$ cat src/rtl/guitar_pkg.sv
// Shared types and timing defaults for the guitar input conditioner.
// Holds the per-player FSM state encoding and counter-width helper.
package guitar_pkg;

    typedef enum logic [1:0] {
        ST_IDLE    = 2'd0,
        ST_HIT     = 2'd1,
        ST_LOCKOUT = 2'd2
    } player_state_t;

    localparam int DEFAULT_DEBOUNCE_CYCLES = 500000;
    localparam int DEFAULT_LOCKOUT_CYCLES  = 5000000;
    localparam int NUM_PLAYERS             = 2;
    localparam int NUM_FRETS               = 3;

    // Bits needed to count 0..cycles-1, never less than one.
    function automatic int cnt_width(input int cycles);
        return (cycles > 1) ? $clog2(cycles) : 1;
    endfunction

endpackage

$ cat src/rtl/input_debounce.sv
// One raw input: 2-flop synchronizer followed by a counting debouncer.
// The accepted value only moves after DEBOUNCE_CYCLES consecutive differing samples.
module input_debounce
    import guitar_pkg::*;
#(
    parameter int   DEBOUNCE_CYCLES = DEFAULT_DEBOUNCE_CYCLES,
    parameter logic RESET_VALUE     = 1'b0
) (
    input  logic clk,
    input  logic rst_n,
    input  logic raw,
    output logic stable
);

    localparam int            CW       = cnt_width(DEBOUNCE_CYCLES);
    localparam logic [CW-1:0] CNT_LAST = CW'(DEBOUNCE_CYCLES - 1);

    logic          sync1_r;
    logic          sync2_r;
    logic          stable_r;
    logic [CW-1:0] cnt_r;

    // Metastability synchronizer for the asynchronous raw pin.
    always_ff @(posedge clk or negedge rst_n) begin
        if (!rst_n) begin
            sync1_r <= RESET_VALUE;
            sync2_r <= RESET_VALUE;
        end else begin
            sync1_r <= raw;
            sync2_r <= sync1_r;
        end
    end

    // Debounce counter: any sample matching the stable value restarts the count.
    always_ff @(posedge clk or negedge rst_n) begin
        if (!rst_n) begin
            stable_r <= RESET_VALUE;
            cnt_r    <= '0;
        end else if (sync2_r == stable_r) begin
            cnt_r    <= '0;
        end else if (cnt_r == CNT_LAST) begin
            stable_r <= sync2_r;
            cnt_r    <= '0;
        end else begin
            cnt_r    <= cnt_r + 1'b1;
        end
    end

    assign stable = stable_r;

endmodule

$ cat src/rtl/guitar_input_conditioner.sv
// Conditions two guitar controllers: debounces frets and strum bars, then
// runs a per-player strum FSM producing hit/miss strobes with a lockout window.
module guitar_input_conditioner
    import guitar_pkg::*;
#(
    parameter int DEBOUNCE_CYCLES = DEFAULT_DEBOUNCE_CYCLES,
    parameter int LOCKOUT_CYCLES  = DEFAULT_LOCKOUT_CYCLES
) (
    input  logic       CLOCK_50,
    input  logic       resetn,
    input  logic [2:0] p1_btn_n,
    input  logic       p1_strum,
    input  logic [2:0] p2_btn_n,
    input  logic       p2_strum,
    output logic [5:0] guitar_in,
    output logic [5:0] hit_pulse,
    output logic [1:0] miss_pulse,
    output logic [1:0] busy
);

    localparam int            LW        = cnt_width(LOCKOUT_CYCLES);
    localparam logic [LW-1:0] LOCK_LAST = LW'(LOCKOUT_CYCLES - 1);
    // Buttons idle high (released), strum bars idle low.
    localparam logic [7:0]    RST_VEC   = 8'b0111_0111;

    logic [7:0] raw_s;
    logic [7:0] stable_s;

    assign raw_s = {p2_strum, p2_btn_n, p1_strum, p1_btn_n};

    for (genvar i = 0; i < 8; i++) begin : g_deb
        input_debounce #(
            .DEBOUNCE_CYCLES (DEBOUNCE_CYCLES),
            .RESET_VALUE     (RST_VEC[i])
        ) u_deb (
            .clk    (CLOCK_50),
            .rst_n  (resetn),
            .raw    (raw_s[i]),
            .stable (stable_s[i])
        );
    end

    for (genvar p = 0; p < NUM_PLAYERS; p++) begin : g_player
        logic [NUM_FRETS-1:0] frets_s;
        logic                 strum_s;
        logic                 strum_edge_s;
        player_state_t        state_r;
        player_state_t        state_nx;
        logic [LW-1:0]        lock_cnt_r;
        logic [LW-1:0]        lock_cnt_nx;
        logic                 strum_prev_r;
        logic [NUM_FRETS-1:0] hit_r;
        logic [NUM_FRETS-1:0] hit_nx;
        logic                 miss_r;
        logic                 miss_nx;

        assign frets_s      = ~stable_s[p*4 +: NUM_FRETS];
        assign strum_s      = stable_s[p*4 + 3];
        assign strum_edge_s = strum_s & ~strum_prev_r;

        // Strum FSM state, lockout counter and registered strobes.
        always_ff @(posedge CLOCK_50 or negedge resetn) begin
            if (!resetn) begin
                state_r      <= ST_IDLE;
                lock_cnt_r   <= '0;
                strum_prev_r <= 1'b0;
                hit_r        <= '0;
                miss_r       <= 1'b0;
            end else begin
                state_r      <= state_nx;
                lock_cnt_r   <= lock_cnt_nx;
                strum_prev_r <= strum_s;
                hit_r        <= hit_nx;
                miss_r       <= miss_nx;
            end
        end

        // Next-state logic; strobes are captured on the IDLE->HIT transition.
        always_comb begin
            state_nx    = state_r;
            lock_cnt_nx = lock_cnt_r;
            hit_nx      = '0;
            miss_nx     = 1'b0;
            case (state_r)
                ST_IDLE: begin
                    if (strum_edge_s) begin
                        state_nx = ST_HIT;
                        hit_nx   = frets_s;
                        miss_nx  = (frets_s == 3'b000);
                    end else begin
                        state_nx = ST_IDLE;
                    end
                end
                ST_HIT: begin
                    state_nx    = ST_LOCKOUT;
                    lock_cnt_nx = '0;
                end
                ST_LOCKOUT: begin
                    // Counter saturates; exit only once the strum bar is released.
                    if (lock_cnt_r == LOCK_LAST) begin
                        if (!strum_s) begin
                            state_nx = ST_IDLE;
                        end else begin
                            state_nx = ST_LOCKOUT;
                        end
                    end else begin
                        lock_cnt_nx = lock_cnt_r + 1'b1;
                    end
                end
                default: begin
                    state_nx    = ST_IDLE;
                    lock_cnt_nx = '0;
                end
            endcase
        end

        assign guitar_in[p*NUM_FRETS +: NUM_FRETS] = frets_s & {NUM_FRETS{strum_s}};
        assign hit_pulse[p*NUM_FRETS +: NUM_FRETS] = hit_r;
        assign miss_pulse[p]                       = miss_r;
        assign busy[p]                             = (state_r == ST_LOCKOUT);
    end

endmodule

$ cat config.mk
export PLATFORM = asap7
export DESIGN_NAME = guitar_input_conditioner
export DESIGN_NICKNAME = d
export VERILOG_FILES = /design/src/rtl/guitar_pkg.sv /design/src/rtl/input_debounce.sv /design/src/rtl/guitar_input_conditioner.sv
export SDC_FILE = /design/constraint.sdc
export NUM_CORES = 1
export LEC_CHECK = 0
export BUFFER_PORTS_ARGS = -buffer_cell BUFx2_ASAP7_75t_R
export CORE_ASPECT_RATIO = 1.25
export CORE_UTILIZATION = 45
export CORNER = TC
export DETAILED_ROUTE_END_ITERATION = 7
export PLACE_DENSITY = 0.6
export SLEW_MARGIN = 20
export SYNTH_ARGS = -nofsm -noshare
export SYNTH_HDL_FRONTEND = slang
export SYNTH_SLANG_ARGS = --single-unit
$ cat constraint.sdc
# times in ps, capacitances in fF
create_clock -name CLOCK_50 -period 480 [get_ports CLOCK_50]
set_input_delay 72 -clock CLOCK_50 [delete_from_list [all_inputs] [get_ports CLOCK_50]]
set_output_delay 72 -clock CLOCK_50 [all_outputs]
set_load 2 [all_outputs]
# After elaboration in Yosys (flattened, before gate mapping)
# Index checks and enable logic that the tools add are counted.
word_totals:
  regBits: 236
  out_inout_bits: 16
op_classes:
  n_addsub: 10
  eq_ne: 26
  mux: 36
  n_bitwise: 18
  reduce_logical: 14
ops:
  columns: ["cell", "n"]
  rows:
  - ["2-to-1 mux 19 bit", 16]
  - ["adder 19 x 1 -> 19 bit (second input constant)", 8]
  - ["equality test 19 bit (second input constant)", 8]
  - ["one-hot mux 23 bit (2 select lines)", 2]
  - ["adder 23 x 1 -> 23 bit (second input constant)", 2]
  - ["equality test 23 bit (second input constant)", 2]
  - ["2-to-1 mux 23 bit", 2]
  - ["AND reduction 2 bit", 10]
  - ["2-to-1 mux 3 bit", 4]
  - ["NOT 1 bit", 12]
  - ["one-hot mux 2 bit (3 select lines)", 2]
  - ["equality test 1 bit", 8]
  - ["2-to-1 mux 2 bit", 4]
  - ["AND 3 bit", 2]
  - ["logical NOT 3 bit", 2]
  - ["2-to-1 mux 1 bit", 6]
  - ["NOT 3 bit", 2]
  - ["equality test 2 x 1 -> 1 bit (second input constant)", 2]
  - ["equality test 2 bit (second input constant)", 2]
  - ["logical NOT 2 bit", 2]
  - ["inequality test 2 x 1 -> 1 bit (second input constant)", 2]
  - ["inequality test 2 bit (second input constant)", 2]
  - ["AND 1 bit", 2]

# Longest topological paths before layout
# Gate-level depths: netlist of run 1.
depth:
  word_depth: 4
  depth_mapped: 8
  ltp_nobuf: 6

# Hierarchy
# Synthesis of run 1 repeated with hierarchy kept, for this count alone.
unflattened:
  hier_cells: 1042
  hier_area_um2: 169.157
modules_own_cells:
  columns: ["mod", "instances", "cells_per_inst", "area_each_um2", "seq_area_each_um2"]
  rows:
  - ["input_debounce", 8, 93, 15.469, 8.340]
  - ["guitar_input_conditioner", 1, 298, 45.402, 22.745]

# Least setup slack after synthesis of run 1
# No wires, ideal clock.
synth_timing:
  path_type: "flip-flop to flip-flop"
  from: "reg g_deb[6].u_deb.cnt_r[0]"
  to: "reg g_deb[6].u_deb.cnt_r[16]"
  arrival_ps: 362.9
  required_ps: 461.4
  setup_slack_ps: 98.6
  stages_incl_launch_ff: 8
  n_path_buf: 1
  period_less_slack_ps: 381.4
  path_cell_list: "DFFASRHQNx1 OR5x1 BUFx3 OR4x1 OR4x1 OR4x1 XOR2x2 AND2x4"
synth_between:
  elab_chain_cells: 3
  elab_cells_between_ends: 4
  cone_classes: "1 x add/sub; 1 x eq/ne; 2 x mux"
synth_lines:
  columns: ["element", "line", "rtl"]
  rows:
  - ["start, declared", "input_debounce.sv:21", "logic [CW-1:0] cnt_r;"]
  - ["start signal, assigned", "input_debounce.sv:45", "cnt_r <= cnt_r + 1'b1;"]
  - ["adder 19 x 1 -> 19 bit / equality test 19 bit (equally long branches)", "input_debounce.sv:45, input_debounce.sv:41", null]
  - ["2-to-1 mux 19 bit (*)", "input_debounce.sv:41", "end else if (cnt_r == CNT_LAST) begin"]
  - ["2-to-1 mux 19 bit (*)", "input_debounce.sv:39", "end else if (sync2_r == stable_r) begin"]
# Mark *: on every way between the ends. The rest lies on a longest branch, timed or not.
# A chain may end at the register's enable or synchronous reset.

# Final worst setup path of run 1
# Same ends and word-level chain as after synthesis.

==> out/qor.txt, run 1 <==
Synthesis-stage register bit count: 236
Die height: 23.3 um
Critical path arrival: 487 ps
Wire length per cell: 1.75 um
DP HPWL: 1740 um
CP Class: reg -> reg
Root buffer cell: BUFx4
Initial Utilization: 0.456
Post-CTS sizing: 0
Most common cell in the netlist: DFFASRHQNx1
Status: completed
TritonCTS Sinks: 236
Longest Clk Path Bufs: 3
CTS H-tree depth: 1
Antenna fix cells: 0
Row count: 78
Design Power: 927 uW
PwrDens: 4900 mW/mm^2
DR WL M4: 134 um
GR Util All Layers: 0.0725
Type of origin of the critical path: flip-flop
Top Metal Used: M5
Share of the yosys chip area belonging to registers: 0.548
Final wirelength: 2620 um
Max_cap viols: 0
Final slew viol count: 0
Drt via density: 6.71
Synth top area share: 0.548
Min-delay worst type: in -> async
Via count: 10045
Critical path peak fanout: 7
Area contributors post-synth: DFFASRHQNx1, AND3x1, NAND2x1
Largest net degree at the start of global routing: 74
Post-synth cell types: 30
Async S/R FF share, synth: 1.00
I/O pins: 26
Worst Setup End Kind: flip-flop
Clk slew on worst S/H paths: 16 ps
Fraction of layout cells with a size suffix above 1: 0.227
DR pass1 iterations: 4
Synth Instances: 1023
Fin crit share: 0.840
Die Area: 444 um^2
Top cells by count, synth: DFFASRHQNx1, AND3x1, NAND2x1
Core Area: 358 um^2
Final setup fails: 0
Final Hold Vio Count: 0
Die width: 19.0 um
Layout net count: 1330
# DRC: 0
Num CTS Buffers: 28
Worst path required time: 563 ps
Port Buffers: 25
WL M3: 1380 um
Setup Buffers After CTS: 0
Grt ovf: 0
Cell taking the most area after synthesis: DFFASRHQNx1
Starting DRT DRC Count: 293
Syn Area/Cell: 0.160 um^2
Slew @ Worst Pin: 260 ps
Synth Cell Area: 163 um^2
Area delta synth->final: 15.7%
Worst slew margin: 0.188
WHS: 4.82 ps
FMAX: 2480 MHz
Vias in the first global route: 9372
Synth Flop Type: DFFASRHQNx1
Sum Neg Setup Slack: 0 ps
Clk Latency, worst-skew pair: 102 ps
Fin crit period: 403 ps
Unrepaired setup endpoints after global routing: false
Placer Congestion: 0.532
Global-route wire length before repair: 4400 um
Leak Pwr: 0.129 uW
Peak VDD IR: 0.00187 V
Post-DRT Antenna Nets: 0
YS warnings: 1
Worst-case clock skew: 7.20 ps
CTS tree: done
Routed length on M2: 1040 um
==> cells in the final DEF, fill, tap and decap left out, types with 13 or more instances in the layout <==
master / Yosys / layout
DFFASRHQNx1: 236 / 236
TIEHIx1: 1 / 236
AND3x1: 125 / 125
NAND2x1: 109 / 109
INVx1: 75 / 75
OR3x1: 70 / 70
AND2x2: 66 / 66
BUFx2: 25 / 53
OR2x2: 52 / 52
OAI21x1: 50 / 50
XOR2x2: 40 / 40
OR4x1: 39 / 39
BUFx8: 0 / 32
OR5x1: 26 / 26
AND4x1: 23 / 23
NOR2x1: 16 / 16
AOI21x1: 13 / 13
==> per-stage QoR <==
stage                     std cells  cell area (um^2)  setup slack, ps   util
final                          1498               189             76.9  0.528
after global routing           1498               189             68.1  0.528
after CTS                      1497               189             78.0  0.527
after detailed placement       1420               179             83.0  0.499
after global placement         1420               179             86.5  0.499
after floorplan                1258               174             98.6      -
==> where the power goes <==
group	internal, uW	switching [uW]	leakage, uW	total, uW
logic	16.2	36.3	0.0833	52.6
registers	338	7.65	0.0341	346
clock network	315	214	0.0111	528
total	669	258	0.129	927
==> area by class of cell <==
type	instances	area (um^2)
fill	1931	169
sequential	236	89.5
multi-input combinational	684	68.6
tie	236	10.3
clock buffer	46	7.76
timing repair buffer	59	4.61
tap	156	4.55
inverter	75	3.28
clock inverter	6	0.452
==> path summary, 6_finish.rpt <==
path                                          from                       end  slack [ps]  depth (start not counted)
min reg2reg                 g_deb[5].u_deb.sync1_r    g_deb[5].u_deb.sync2_r          43                          1
max in group asynchronous                   resetn   g_deb[2].u_deb.cnt_r[1]         332                          3
min in group CLOCK_50                  p1_btn_n[1]    g_deb[1].u_deb.sync1_r          21                          4
min                                         resetn    g_deb[6].u_deb.sync1_r           5                          2
max                        g_deb[6].u_deb.cnt_r[0]  g_deb[6].u_deb.cnt_r[16]          77                          6
max reg2reg                g_deb[6].u_deb.cnt_r[0]  g_deb[6].u_deb.cnt_r[16]          77                          6
==> worst max-delay path, stage by stage (launching register included) <==
cell and delay [ps]:
DFFASRHQNx1 75, OR5x1 75, OR4x1 60, OR4x1 64, OR4x1 54, XOR2x2 39
AND2x4 18
==> state kept, by name, indices dropped and copies added (netlist names) <==
name / flops
g_deb.u_deb.sync1_r: 8
g_player.lock_cnt_r: 46
g_player.state_r: 4
g_player.miss_r: 2
g_deb.u_deb.cnt_r: 152
g_player.strum_prev_r: 2
g_player.hit_r: 6
g_deb.u_deb.sync2_r: 8
g_deb.u_deb.stable: 8
==> repair_timing <==
action                                  CTS  global route
endpoints found under the hold margin    74             1
hold buffers                             25             1
endpoints found under the setup margin    0             0
==> routing by layer <==
layer | up-vias | global-route usage
M7 | - | 0
M5 | 0 | 0.0173
M4 | 59 | 0.0141
M1 | 3875 | -
M6 | 0 | 0
M3 | 262 | 0.155
M2 | 5849 | 0.167
==> cell families (layout without fill, tap and decap cells) <==
family	count (synthesis)	in the layout	synth area share
AO/OA/AOI/OAI	95	95	0.0681
XOR/XNOR	51	51	0.0502
buffers and inverters	102	186	0.0323
flip-flops	236	236	0.548
other	1	236	0.000268
AND/OR/NAND/NOR	538	538	0.302
Power figures use the tool's default switching activity.
==> run 2: changes to the inputs <==
--- a/config.mk
+++ b/config.mk
@@ -10,7 +10,7 @@
 export CORE_UTILIZATION = 45
 export CORNER = TC
 export DETAILED_ROUTE_END_ITERATION = 7
-export PLACE_DENSITY = 0.6
+export PLACE_DENSITY = 0.62
 export SLEW_MARGIN = 20
 export SYNTH_ARGS = -nofsm -noshare
 export SYNTH_HDL_FRONTEND = slang
==> constraint.sdc (replaced) <==
# times in ps, capacitances in fF
create_clock -name CLOCK_50 -period 370 [get_ports CLOCK_50]
set_input_delay 55.5 -clock CLOCK_50 [delete_from_list [all_inputs] [get_ports CLOCK_50]]
set_output_delay 55.5 -clock CLOCK_50 [all_outputs]
set_load 2 [all_outputs]
==> run 2 against run 1 <==
Compared with the run above:
- maximum frequency up 17%
- hold slack better by 3.7 ps
- cell count rose by 3.2%
- first-iteration DRC count is 18% lower
- largest cell class unchanged
- critical path type unchanged
- flip-flop and latch count did not move
- clock skew increased by 0.62 ps
- die area stayed put
- register-to-register slack worse by 51 ps
- critical path depth unchanged
- clock power is 24% higher
- global-route usage increased by 0.080 points
- via count increased by 3.6%
==> out/qor.txt, run 2 (synthesis results as in run 1) <==
Slew @ Worst Pin: 189 ps
Worst Setup End Kind: flip-flop
Post-DP Area: 182 um^2
Worst slew margin: 0.410
Setup Buffers After CTS: 0
CTS H-tree depth: 1
Largest net degree at the start of global routing: 44
Num CTS Buffers: 28
Final slew viol count: 0
Min-delay worst type: in -> async
Placer Congestion: 0.536
CP Class: reg -> reg
Drt via density: 6.73
Port Buffers: 25
Starting DRT DRC Count: 239
Design Power: 1180 uW
Final setup fails: 0
Die width: 19.0 um
Critical path peak fanout: 5
# DRC: 0
Status: completed
Worst-case clock skew: 7.82 ps
Worst Setup Slack, final: 25.8 ps
Post-route cell area: 193 um^2
DR pass1 iterations: 4
CTS tree: done
Clk slew on worst S/H paths: 17 ps
Number of buffer and inverter stages on the critical path: 0
Most used cell, CP: OR5x1
Grt ovf: 0
Via count: 10408
Dpl cells: 1459
Area delta synth->final: 18.0%
Routed length on M2: 1010 um
Critical path arrival: 426 ps
Core Area: 358 um^2
Type of origin of the critical path: flip-flop
CP top delay family: simple AND/OR/NAND/NOR gates
Final wirelength: 2640 um
Max FFs per register: 152
WL M3: 1430 um
Setup WS pre-CTS: 30.5 ps
CP max stage cell: DFFASRHQNx1
Post-DRT Antenna Nets: 0
DR WL M4: 132 um
Peak VDD IR: 0.00244 V
Most flop-heavy register: g_deb.u_deb.cnt_r
I/O pins: 26
Row count: 78
GR Util All Layers: 0.0733
Initial Utilization: 0.456
Wire length per cell: 1.71 um
Fin crit period: 344 ps
Die height: 23.3 um
FMAX: 2910 MHz
Post-Layout Cell Count: 1546
Max_cap viols: 0
Post-CTS sizing: 0
Antenna fix cells: 0
Final Hold Vio Count: 0
Top Registers: g_deb.u_deb.cnt_r: 152 flops, g_player.lock_cnt_r: 46 flops
TritonCTS Sinks: 236
PwrDens: 6120 mW/mm^2
DP HPWL: 1800 um
Vias in the first global route: 9757
Longest Clk Path Bufs: 3
Cts hold-fix bufs: 27
Die Area: 444 um^2
Unrepaired setup endpoints after global routing: false
Slowest stage delay, CP: 69 ps
Clk Latency, worst-skew pair: 101 ps
Worst path required time: 452 ps
Global-route wire length before repair: 4460 um
Most frequent cells in the layout: DFFASRHQNx1, TIEHIx1, AND3x1, NAND2x1, INVx1
Fraction of layout cells with a size suffix above 1: 0.253
Layout net count: 1378
Leak Pwr: 0.136 uW
Root buffer cell: BUFx4
Fin crit share: 0.930
Crit-path cells: OR5x1, OR5x1, OR4x1, OR3x1, XOR2x2, AND2x2
==> run 2: worst register-to-register path: stages, from the launching register on <==
cell,delay [ps]
DFFASRHQNx1,69
OR5x1,54
OR5x1,52
OR4x1,54
OR3x1,41
XOR2x2,36
AND2x2,19
==> run 2: power by group <==
group	internal, uW	switching, uW	total (uW)
logic	27.1	52.0	79.2
registers	439	6.80	446
clock network	385	270	655
total	852	329	1180
==> run 2: per-layer routing <==
| metal | part of all wire | global-route usage | vias up |
|---|---|---|---|
| M4 | 0.050 | 0.0124 | 65 |
| M7 | 0 | 0 | - |
| M5 | 0.026 | 0.0183 | 0 |
| M2 | 0.38 | 0.160 | 6029 |
| M1 | - | - | 3971 |
| M6 | 0 | 0 | 0 |
| M3 | 0.54 | 0.165 | 343 |
==> run 2: final cells by class <==
cell class | instances | area [um^2]
fill | 1909 | 165
sequential | 236 | 89.5
multi-input combinational | 684 | 68.6
tie | 236 | 10.3
timing repair buffer | 107 | 8.79
clock buffer | 48 | 7.51
tap | 156 | 4.55
inverter | 75 | 3.28
clock inverter | 4 | 0.292
==> run 2: stage by stage <==
step	util	hold WS (ps)	setup TNS, ps
finish	0.538	8.55	0
global route	0.538	3.13	0
CTS	0.537	0.247	0
detailed placement	0.509	47.0	0
global placement	0.509	47.1	0
floorplan	-	28.8	-3.14
==> run 2: worst paths after layout <==
| path | startpoint | endpoint | slack (ps) | cells past startpoint |
|---|---|---|---|---|
| min in group CLOCK_50 | p2_btn_n[2] | g_deb[6].u_deb.sync1_r | 23 | 5 |
| worst max-delay path | g_deb[7].u_deb.cnt_r[2] | g_deb[7].u_deb.cnt_r[18] | 26 | 6 |
| worst min-delay path | resetn | g_deb[4].u_deb.cnt_r[3] | 9 | 4 |
| max in group asynchronous | resetn | g_deb[5].u_deb.sync2_r | 232 | 4 |
| worst min register to register | g_deb[2].u_deb.sync1_r | g_deb[2].u_deb.sync2_r | 47 | 1 |
| worst max register to register | g_deb[7].u_deb.cnt_r[2] | g_deb[7].u_deb.cnt_r[18] | 26 | 6 |
